### config.mk
export PLATFORM = ihp-sg13g2
export DESIGN_NAME = mem_arbiter_flat
export DESIGN_NICKNAME = d
export VERILOG_FILES = /design/src/rtl/mem_arbiter_if.sv /design/src/rtl/mem_arbiter.sv /design/src/flat_wrapper.sv
export SDC_FILE = /design/constraint.sdc
export NUM_CORES = 1
export LEC_CHECK = 0
export ABC_CLOCK_PERIOD_IN_PS = 1800
export BUFFER_PORTS_ARGS = -buffer_cell sg13g2_buf_2
export CORE_MARGIN = 24
export CORE_UTILIZATION = 42
export DETAILED_ROUTE_END_ITERATION = 7
export PLACE_DENSITY = 0.89
export SYNTH_ARGS = -nofsm -noshare
export SYNTH_HDL_FRONTEND = slang
export SYNTH_SLANG_ARGS = --single-unit
### constraint.sdc
create_clock -name CLK -period 1.8 [get_ports CLK]
set_input_delay 0.09 -clock CLK [delete_from_list [all_inputs] [get_ports CLK]]
set_output_delay 0.09 -clock CLK [all_outputs]
set_load 0.005 [all_outputs]
### src/rtl/mem_arbiter_if.sv
// Shared-memory arbiter bus bundle: data-cache, instruction-cache
// and main-memory signals grouped for the arbiter and its environment.
interface mem_arbiter_if #(
  parameter int ADDR_W = 6,
  parameter int DATA_W = 32
);
  logic              dc_read;
  logic              dc_write;
  logic [ADDR_W-1:0] dc_address;
  logic [DATA_W-1:0] dc_writedata;
  logic [DATA_W-1:0] dc_readdata;
  logic              dc_busywait;

  logic              ic_read;
  logic [ADDR_W-1:0] ic_address;
  logic [DATA_W-1:0] ic_readdata;
  logic              ic_busywait;

  logic              mem_read;
  logic              mem_write;
  logic [ADDR_W-1:0] mem_address;
  logic [DATA_W-1:0] mem_writedata;
  logic [DATA_W-1:0] mem_readdata;
  logic              mem_busywait;

  logic [15:0]       dc_count;
  logic [15:0]       ic_count;

  modport slave (
    input  dc_read, dc_write, dc_address, dc_writedata,
    output dc_readdata, dc_busywait,
    input  ic_read, ic_address,
    output ic_readdata, ic_busywait,
    output mem_read, mem_write, mem_address, mem_writedata,
    input  mem_readdata, mem_busywait,
    output dc_count, ic_count
  );

  modport master (
    output dc_read, dc_write, dc_address, dc_writedata,
    input  dc_readdata, dc_busywait,
    output ic_read, ic_address,
    input  ic_readdata, ic_busywait,
    input  mem_read, mem_write, mem_address, mem_writedata,
    output mem_readdata, mem_busywait,
    input  dc_count, ic_count
  );
endinterface

### src/rtl/mem_arbiter.sv
// Round-robin arbiter sharing one main-memory port between the
// data cache and the instruction cache, with per-client counters.
module mem_arbiter #(
  parameter int ADDR_W = 6,
  parameter int DATA_W = 32
) (
  input  logic          CLK,
  input  logic          RESET,
  mem_arbiter_if.slave  bus
);

  localparam logic [15:0] CNT_MAX = 16'hFFFF;

  typedef enum logic [1:0] {
    IDLE    = 2'd0,
    GRANT_D = 2'd1,
    GRANT_I = 2'd2
  } state_e;

  state_e      state_q, state_d;
  logic        last_i_q, last_i_d;
  logic        seen_busy_q, seen_busy_d;
  logic [15:0] dc_count_q, dc_count_d;
  logic [15:0] ic_count_q, ic_count_d;

  logic dreq;
  logic ireq;
  logic in_grant;
  logic done;
  logic grant_d_ok;
  logic grant_i_ok;

  function automatic logic [15:0] sat_inc(input logic [15:0] v);
    return (v == CNT_MAX) ? v : v + 16'd1;
  endfunction

  assign dreq     = bus.dc_read | bus.dc_write;
  assign ireq     = bus.ic_read;
  assign in_grant = (state_q == GRANT_D) | (state_q == GRANT_I);
  assign done     = in_grant & seen_busy_q & ~bus.mem_busywait;

  // last_i_q=1 means the instruction cache was served last, so D wins ties
  assign grant_d_ok = dreq & (~ireq | last_i_q);
  assign grant_i_ok = ireq & (~dreq | ~last_i_q);

  always_ff @(posedge CLK) begin
    if (RESET) begin
      state_q     <= IDLE;
      last_i_q    <= 1'b1;
      seen_busy_q <= 1'b0;
      dc_count_q  <= 16'd0;
      ic_count_q  <= 16'd0;
    end else begin
      state_q     <= state_d;
      last_i_q    <= last_i_d;
      seen_busy_q <= seen_busy_d;
      dc_count_q  <= dc_count_d;
      ic_count_q  <= ic_count_d;
    end
  end

  always_comb begin
    state_d     = state_q;
    last_i_d    = last_i_q;
    seen_busy_d = seen_busy_q;
    dc_count_d  = dc_count_q;
    ic_count_d  = ic_count_q;
    unique case (state_q)
      IDLE: begin
        seen_busy_d = 1'b0;
        if (!bus.mem_busywait) begin
          unique case (1'b1)
            grant_d_ok: state_d = GRANT_D;
            grant_i_ok: state_d = GRANT_I;
            default:    state_d = IDLE;
          endcase
        end
      end
      GRANT_D: begin
        if (bus.mem_busywait) seen_busy_d = 1'b1;
        if (done) begin
          state_d     = IDLE;
          last_i_d    = 1'b0;
          seen_busy_d = 1'b0;
          dc_count_d  = sat_inc(dc_count_q);
        end else if (!dreq) begin
          state_d     = IDLE;
          seen_busy_d = 1'b0;
        end
      end
      GRANT_I: begin
        if (bus.mem_busywait) seen_busy_d = 1'b1;
        if (done) begin
          state_d     = IDLE;
          last_i_d    = 1'b1;
          seen_busy_d = 1'b0;
          ic_count_d  = sat_inc(ic_count_q);
        end else if (!ireq) begin
          state_d     = IDLE;
          seen_busy_d = 1'b0;
        end
      end
      default: begin
        state_d     = IDLE;
        seen_busy_d = 1'b0;
      end
    endcase
  end

  always_comb begin
    bus.mem_read      = 1'b0;
    bus.mem_write     = 1'b0;
    bus.mem_address   = {ADDR_W{1'b0}};
    bus.mem_writedata = {DATA_W{1'b0}};
    unique case (state_q)
      GRANT_D: begin
        // a simultaneous read+write is treated as a write-back
        bus.mem_write     = bus.dc_write;
        bus.mem_read      = bus.dc_read & ~bus.dc_write;
        bus.mem_address   = bus.dc_address;
        bus.mem_writedata = bus.dc_writedata;
      end
      GRANT_I: begin
        bus.mem_read    = bus.ic_read;
        bus.mem_address = bus.ic_address;
      end
      default: begin
        bus.mem_read  = 1'b0;
        bus.mem_write = 1'b0;
      end
    endcase
    bus.dc_busywait = dreq & ~((state_q == GRANT_D) & done);
    bus.ic_busywait = ireq & ~((state_q == GRANT_I) & done);
    bus.dc_readdata = bus.mem_readdata;
    bus.ic_readdata = bus.mem_readdata;
    bus.dc_count    = dc_count_q;
    bus.ic_count    = ic_count_q;
  end

endmodule

### src/flat_wrapper.sv
// flat-port wrapper written by rule: the top's interface ports become plain ports
module mem_arbiter_flat 
#(
  parameter int ADDR_W = 6,
  parameter int DATA_W = 32
)
  (CLK, RESET, bus_dc_read, bus_dc_write, bus_dc_address, bus_dc_writedata, bus_dc_readdata, bus_dc_busywait, bus_ic_read, bus_ic_address, bus_ic_readdata, bus_ic_busywait, bus_mem_read, bus_mem_write, bus_mem_address, bus_mem_writedata, bus_mem_readdata, bus_mem_busywait, bus_dc_count, bus_ic_count);
  mem_arbiter_if #(.ADDR_W(ADDR_W), .DATA_W(DATA_W)) bus_i ();
  input  logic CLK;
  input  logic RESET;
  input wire logic [$bits(bus_i.dc_read)-1:0] bus_dc_read;
  input wire logic [$bits(bus_i.dc_write)-1:0] bus_dc_write;
  input wire logic [$bits(bus_i.dc_address)-1:0] bus_dc_address;
  input wire logic [$bits(bus_i.dc_writedata)-1:0] bus_dc_writedata;
  output wire logic [$bits(bus_i.dc_readdata)-1:0] bus_dc_readdata;
  output wire logic [$bits(bus_i.dc_busywait)-1:0] bus_dc_busywait;
  input wire logic [$bits(bus_i.ic_read)-1:0] bus_ic_read;
  input wire logic [$bits(bus_i.ic_address)-1:0] bus_ic_address;
  output wire logic [$bits(bus_i.ic_readdata)-1:0] bus_ic_readdata;
  output wire logic [$bits(bus_i.ic_busywait)-1:0] bus_ic_busywait;
  output wire logic [$bits(bus_i.mem_read)-1:0] bus_mem_read;
  output wire logic [$bits(bus_i.mem_write)-1:0] bus_mem_write;
  output wire logic [$bits(bus_i.mem_address)-1:0] bus_mem_address;
  output wire logic [$bits(bus_i.mem_writedata)-1:0] bus_mem_writedata;
  input wire logic [$bits(bus_i.mem_readdata)-1:0] bus_mem_readdata;
  input wire logic [$bits(bus_i.mem_busywait)-1:0] bus_mem_busywait;
  output wire logic [$bits(bus_i.dc_count)-1:0] bus_dc_count;
  output wire logic [$bits(bus_i.ic_count)-1:0] bus_ic_count;
  assign bus_i.dc_read = bus_dc_read;
  assign bus_i.dc_write = bus_dc_write;
  assign bus_i.dc_address = bus_dc_address;
  assign bus_i.dc_writedata = bus_dc_writedata;
  assign bus_dc_readdata = bus_i.dc_readdata;
  assign bus_dc_busywait = bus_i.dc_busywait;
  assign bus_i.ic_read = bus_ic_read;
  assign bus_i.ic_address = bus_ic_address;
  assign bus_ic_readdata = bus_i.ic_readdata;
  assign bus_ic_busywait = bus_i.ic_busywait;
  assign bus_mem_read = bus_i.mem_read;
  assign bus_mem_write = bus_i.mem_write;
  assign bus_mem_address = bus_i.mem_address;
  assign bus_mem_writedata = bus_i.mem_writedata;
  assign bus_i.mem_readdata = bus_mem_readdata;
  assign bus_i.mem_busywait = bus_mem_busywait;
  assign bus_dc_count = bus_i.dc_count;
  assign bus_ic_count = bus_i.ic_count;
  mem_arbiter #(.ADDR_W(ADDR_W), .DATA_W(DATA_W)) u_core (.CLK(CLK), .RESET(RESET), .bus(bus_i));
endmodule
==> results.md, run 1 <==
- Status: completed
- Grt total ovfl: 0
- Crit path max-delay family: buffers and inverters
- Most used flip-flop cell after synthesis: dfrbpq_1
- Final wirelength: 11100 µm
- Most frequent cells in the layout: 123 x buf_2, 40 x and2_1, 36 x dfrbpq_1, 36 x tiehi, 27 x nor2_1
- Final worst-path setup slack: 0.268 ns
- FMAX: 653 MHz
- Complex-gate fraction of the synthesized area: 0.0710
- Commonest non-fill, non-tap cell in the layout: buf_2
- Post-DP Area: 5300 µm²
- Final-report hold violation count: 0
- Tot GR Track Use: 0.0646
- Vias in the first global route: 2389
- DRT Pass-1 Iters: 4
- Hold-fix buffers, CTS: 0
- Post-Place Worst Slack: 0.412 ns
- Endpoints failing setup: 0
- TritonCTS clock tree: built
- Largest family of logic cells by synthesized area: simple AND/OR/NAND/NOR gates
- Slowest cell delay on critical path: 0.21 ns
- Critical-path maximum fanout: 8
- Nature of the critical path endpoint: output pin
- Synth-to-layout area growth: 22.7%
- Flop pwr share: 0.650
- Well-Tap Cells: 0
- Slew HR: 0.871
- Xor and xnor fraction of the mapped netlist area: 0.0392
- Kind of critical path: reg2out
- Syn Std Cell Area: 4440 µm²
- 1st-iter DRT viols: 169
- Slew Limit Fails: 0
- Fin crit period: 1.53 ns
- Sw Share: 0.173
- Post CTS Setup Buffer Count: 0
- RSZ-0062 raised after global routing: no
- Number of gates resized after cts: 0
- CTS Buffer Depth: 2
- Nets: 521
- Critical path's most frequent cell: buf_1
- Htree depth: 3
- Hold Slack: 0.0492 ns
- Worst-skew pair later-pin latency: 0.22 ns
- Row count: 26
- Pwr dens: 306 nW/µm²
- Setup Skew: 0.00370 ns
- Simple-gate area share of the yosys netlist: 0.312
- Core area: 10100 µm²
- #FFs+latches synth: 36
- Full die area: 22800 µm²
- IO buf count: 123
- Leak: 0.316 µW
- Vias per cell: 5.34
- Max-fanout violation count: 0
- P_int: 1380 µW
- Post-Syn Instances: 333
- HPWL Detailed: 9540 µm
- Post-DRT Antenna Nets: 0
- CP Data Required Time: 1.71 ns
- Sequential share of the synthesized area: 0.397
- Comb pwr share: 0.123
- Clock Pin Slew Worst Setup and Hold Paths: 0.04 ns
- First-pass GRT wire length: 16000 µm
- Maxcap violations: 0
- Final Cycle Share: 0.851
- TritonCTS Buffers: 9
- Post-synthesis cell type count: 29
- CP Buf/Inv Count: 5
- Via count: 2355
- Pin count of the biggest net entering global routing: 9
- Share of layout cells above drive strength 1: 0.308
- Post-layout util: 0.540
- Routed len/inst: 25.2 µm
- Sw Pwr: 288 µW
- Peak supply drop: 2.88 mV
- Multi-input logic area: 1950 µm²
- Final GP Congestion: 0.635
- Transition time of the tightest slew-check pin: 0.325 ns
- Worst hold path class: in2reg
- Register Area: 1760 µm²
- I/O pin count: 220
- Critical path arrival: 1.44 ns
- Slowest CP cell: nor2b_1
- Initial core utilization: 0.440
- Die width: 151 µm
- # diodes: 0
- CTS root buf: buf_4
- Post-route DRC: 0
- Mux contribution to synthesized area: 0.0167
- Design area: 5450 µm²
- Chip Height: 151 µm
- Setup_tns: 0 ns
- CTS sink cnt: 36
- Clk pwr share: 0.227
- Post-Syn Area per Cell: 13.3 µm²
- Crit path cell chain: nor2b_1, buf_1, buf_1, buf_1, buf_1, and2_1, buf_2
- YS warnings: 1
- Filler cell count: 574
- Initial antenna violation count: 0
- Crit start category: register
state kept, by name (all words and copies together) (netlist names):
name	cells
u_core.seen_busy_q	1
u_core.bus.dc_count	16
u_core.bus.ic_count	16
u_core.state_q	2
u_core.last_i_q	1
power groups by stage:
stage                     Clock, µW  Sequential (µW)  Combinational (µW)
final                           378             1080                 205
after global routing            427             1080                 226
after CTS                       388             1080                 205
after detailed placement          0             1100                 204
after global placement            0             1100                 201
after floorplan                   0             1100                 138
path summary, 6_finish.rpt:
path	slack (ns)	start	to	cells after the start
min	0.05	bus_mem_busywait	u_core.seen_busy_q	3
max reg2reg	0.40	u_core.state_q[1]	u_core.bus.ic_count[11]	6
min reg2reg	0.31	u_core.bus.ic_count[12]	u_core.bus.ic_count[12]	2
max	0.27	u_core.state_q[0]	bus_mem_writedata[8]	7
cell usage after synthesis (2+ instances only):
library cell	count	share of area
nand4_1	8	0.020
nand2b_1	5	0.010
nor3_2	2	0.0074
a22oi_1	9	0.022
xnor2_1	12	0.039
buf_2	2	0.0041
and4_1	2	0.0065
o21ai_1	4	0.0082
inv_1	19	0.023
nand3_1	12	0.025
mux2_1	3	0.012
nor3_1	20	0.041
nand2_1	10	0.016
nor2b_1	13	0.027
and2_1	40	0.082
nor4_1	7	0.017
nor2_1	27	0.044
buf_1	73	0.12
dfrbpq_1	36	0.40
and3_1	4	0.011
a21oi_1	17	0.035
per-layer routing:
| metal | wire length [µm] | share of wire | vias to the layer above | global-route usage |
|---|---|---|---|---|
| Metal1 | - | - | 1245 | - |
| Metal2 | 4860 | 0.44 | 1011 | 0.146 |
| Metal4 | 552 | 0.050 | 0 | 0.00923 |
| Metal5 | 0 | 0 | - | 0 |
| Metal3 | 5690 | 0.51 | 99 | 0.109 |
stage by stage:
step	std cells	total power, µW
after global routing	441	1740
final	441	1670
after CTS	441	1680
after detailed placement	428	1300
after floorplan	368	1240
after global placement	428	1300
worst register-to-register path, stage by stage, from the launching register on:
cell      delay (ns)
dfrbpq_1        0.20
buf_1           0.15
nor2b_2         0.14
nand4_1         0.24
nor3_2          0.24
nand3_1         0.16
mux2_1          0.16
cells by family after synthesis:
logic type / Yosys count
multiplexers: 4
buffers and inverters: 96
XOR/XNOR: 12
other: 1
AO/OA/AOI/OAI: 32
flip-flops: 36
AND/OR/NAND/NOR: 152
cell type report:
type,count,area share
multi-input cells,200,0.358
clock inverters,4,0.00400
tie cells,36,0.0480
clock buffers,9,0.0240
repair buffers,137,0.223
inverters,19,0.0190
flip-flops and latches,36,0.324
Power figures use the tool's default switching activity.
==> run 2: changes to the inputs <==
--- a/config.mk
+++ b/config.mk
@@ -5,12 +5,13 @@
 export SDC_FILE = /design/constraint.sdc
 export NUM_CORES = 1
 export LEC_CHECK = 0
+export ABC_AREA = 1
 export ABC_CLOCK_PERIOD_IN_PS = 1800
 export BUFFER_PORTS_ARGS = -buffer_cell sg13g2_buf_2
 export CORE_MARGIN = 24
-export CORE_UTILIZATION = 42
+export CORE_UTILIZATION = 43
 export DETAILED_ROUTE_END_ITERATION = 7
-export PLACE_DENSITY = 0.89
+export PLACE_DENSITY = 0.9
 export SYNTH_ARGS = -nofsm -noshare
 export SYNTH_HDL_FRONTEND = slang
 export SYNTH_SLANG_ARGS = --single-unit
==> results.md, run 2 <==
- Status: completed
- Crit path cell chain: nand2_2, nor3_2, nand4_1, nor3_2, nand4_1, nor3_2, nand3_1, buf_2, buf_1, nand3_1, nand2_2, nor2_2
- Initial antenna violation count: 0
- Metal4 WL: 261 µm
- Routed len/inst: 23.6 µm
- Full die area: 23000 µm²
- 1st-iter DRT viols: 83
- Chip Height: 152 µm
- Kind of critical path: reg2reg
- CP Data Required Time: 1.91 ns
- Critical path depth in cells: 12
- Clock Pin Slew Worst Setup and Hold Paths: 0.04 ns
- Htree depth: 3
- Setup crit start: u_core.bus.dc_count[0]
- Pin count of the biggest net entering global routing: 9
- TritonCTS clock tree: built
- Commonest non-fill, non-tap cell in the layout: buf_2
- Most frequent cells in the layout: 125 x buf_2, 41 x inv_1, 36 x nor2b_1, 36 x dfrbpq_1, 36 x tiehi
- Crit start category: register
- Final Cycle Share: 0.921
- Syn Std Cell Area: 4610 µm²
- Crit path max-delay family: simple AND/OR/NAND/NOR gates
- Non-Filler Instances: 493
- Sequential share of the synthesized area: 0.383
- Tot GR Track Use: 0.0673
- Total Power: 2060 µW
- Final GP Congestion: 0.510
- Worst reg-to-reg setup slack: 0.14 ns
- Nets: 573
- Slowest CP cell: dfrbpq_1
- Most frequent cells after synthesis: 72 x buf_1, 37 x inv_1, 36 x dfrbpq_1, 36 x nand2_1, 36 x nor2b_1
- Peak supply drop: 3.69 mV
- Well-Tap Cells: 0
- Top routing layer in use: Metal4
- TritonCTS Buffers: 9
- Worst hold path class: in2reg
- Leak: 0.296 µW
- FMAX: 603 MHz
- Setup Skew: 0.00565 ns
- HPWL Detailed: 10100 µm
- IO buf count: 123
- Synth-to-layout area growth: 25.2%
- Critical path arrival: 1.77 ns
- CP Buf/Inv Count: 2
- Synth top area share: 0.383
- Pwr dens: 357 nW/µm²
- # diodes: 0
- Post-synthesis cell type count: 27
- Slew HR: 0.860
- Dpl cells: 478
- Post-Syn Area per Cell: 12.5 µm²
- Post-route DRC: 0
- CTS root buf: buf_4
- Worst-skew pair later-pin latency: 0.22 ns
- Initial core utilization: 0.455
- Grt total ovfl: 0
- Final wirelength: 11600 µm
- Die width: 152 µm
- Slew Limit Fails: 0
- Hold-fix buffers, CTS: 0
- CP Capture Point: u_core.bus.dc_count[5]
- Final-report hold violation count: 0
- HP Start: RESET
- Transition time of the tightest slew-check pin: 0.350 ns
- YS warnings: 1
- Vias per cell: 4.94
- I/O pin count: 220
- DR WL Metal3: 3890 µm
- WL Metal2: 7500 µm
- Reg2reg end: u_core.bus.dc_count[5]
- Fin crit period: 1.66 ns
- Worst reg2reg path startpoint: u_core.bus.dc_count[0]
- Most used flip-flop cell after synthesis: dfrbpq_1
- Endpoints failing setup: 0
- Critical-path maximum fanout: 6
- Setup_tns: 0 ns
- Most frequent cell after synthesis: buf_1
- Core area: 10100 µm²
- Max-fanout violation count: 0
- Maxcap violations: 0
- CTS sink cnt: 36
- Post-DRT Antenna Nets: 0
- Hold Slack: 0.0284 ns
- Post-layout util: 0.569
- Filler cell count: 607
- DRT Pass-1 Iters: 4
- CTS Buffer Depth: 2
- Share of layout cells above drive strength 1: 0.345
- #FFs+latches synth: 36
- FF-to-FF path depth: 12
- Row count: 26
- Vias in the first global route: 2472
- Nature of the critical path endpoint: register
- Slowest cell delay on critical path: 0.24 ns
- Via count: 2435
- Critical path's most frequent cell: nor3_2
- First-pass GRT wire length: 17400 µm
- Post-Syn Instances: 370
- Largest cells by area after synthesis: dfrbpq_1 38%, buf_1 11%, nor2b_1 7.1%
- Yosys top cell by area: dfrbpq_1
[run 2: cells by family after synthesis]
family,Yosys count,synth area share
AOI/OAI and AO/OA,39,0.0826
and+or+nand+nor,169,0.326
buffers and inverters,114,0.173
other,1,0.00157
xor gates and xnor gates,11,0.0346
DFF,36,0.383
[run 2: area by class of cell]
class	instances	area, µm²	share of cell area
Timing Repair Buffer	150	1320	0.228
Clock buffer	9	131	0.0226
Sequential cell	36	1760	0.305
Inverter	39	227	0.0393
Multi-Input combinational cell	219	2050	0.356
Clock inverter	4	21.8	0.00377
Tie cell	36	261	0.0453
[run 2: per-stage QoR]
step / worst slack [ns] / area, µm²
after global routing: -0.00423 / 5770
after detailed placement: 0.0674 / 5590
after CTS: 0.0406 / 5750
after global placement: 0.122 / 5590
after floorplan: 0.135 / 4860
final: 0.141 / 5770
[run 2: layer usage]
layer	track usage	up-vias
Metal5	0	-
Metal4	0.00193	0
Metal3	0.0863	57
Metal2	0.194	1040
Metal1	-	1338
[run 2: what timing repair did]
item,CTS,global route
setup buffers,0,2
resized for setup,0,4
setup endpoints to repair,0,18
[run 2: power breakdown]
part | switching (µW) | internal [µW]
Clock | 185 | 190
Combinational | 313 | 251
Sequential | 12.4 | 1110
[run 2: worst min-delay path by stage]
stage / endpoint / slack (ns) / depth (start not counted)
after global routing: u_core.bus.ic_count[1] / 0.006 / 2
after detailed placement: bus_dc_readdata[17] / 0.18 / 0
after global placement: bus_dc_readdata[17] / 0.18 / 0
final: u_core.bus.ic_count[1] / 0.03 / 2
after floorplan: bus_dc_readdata[0] / 0.23 / 1
after CTS: u_core.bus.ic_count[1] / 0.01 / 2
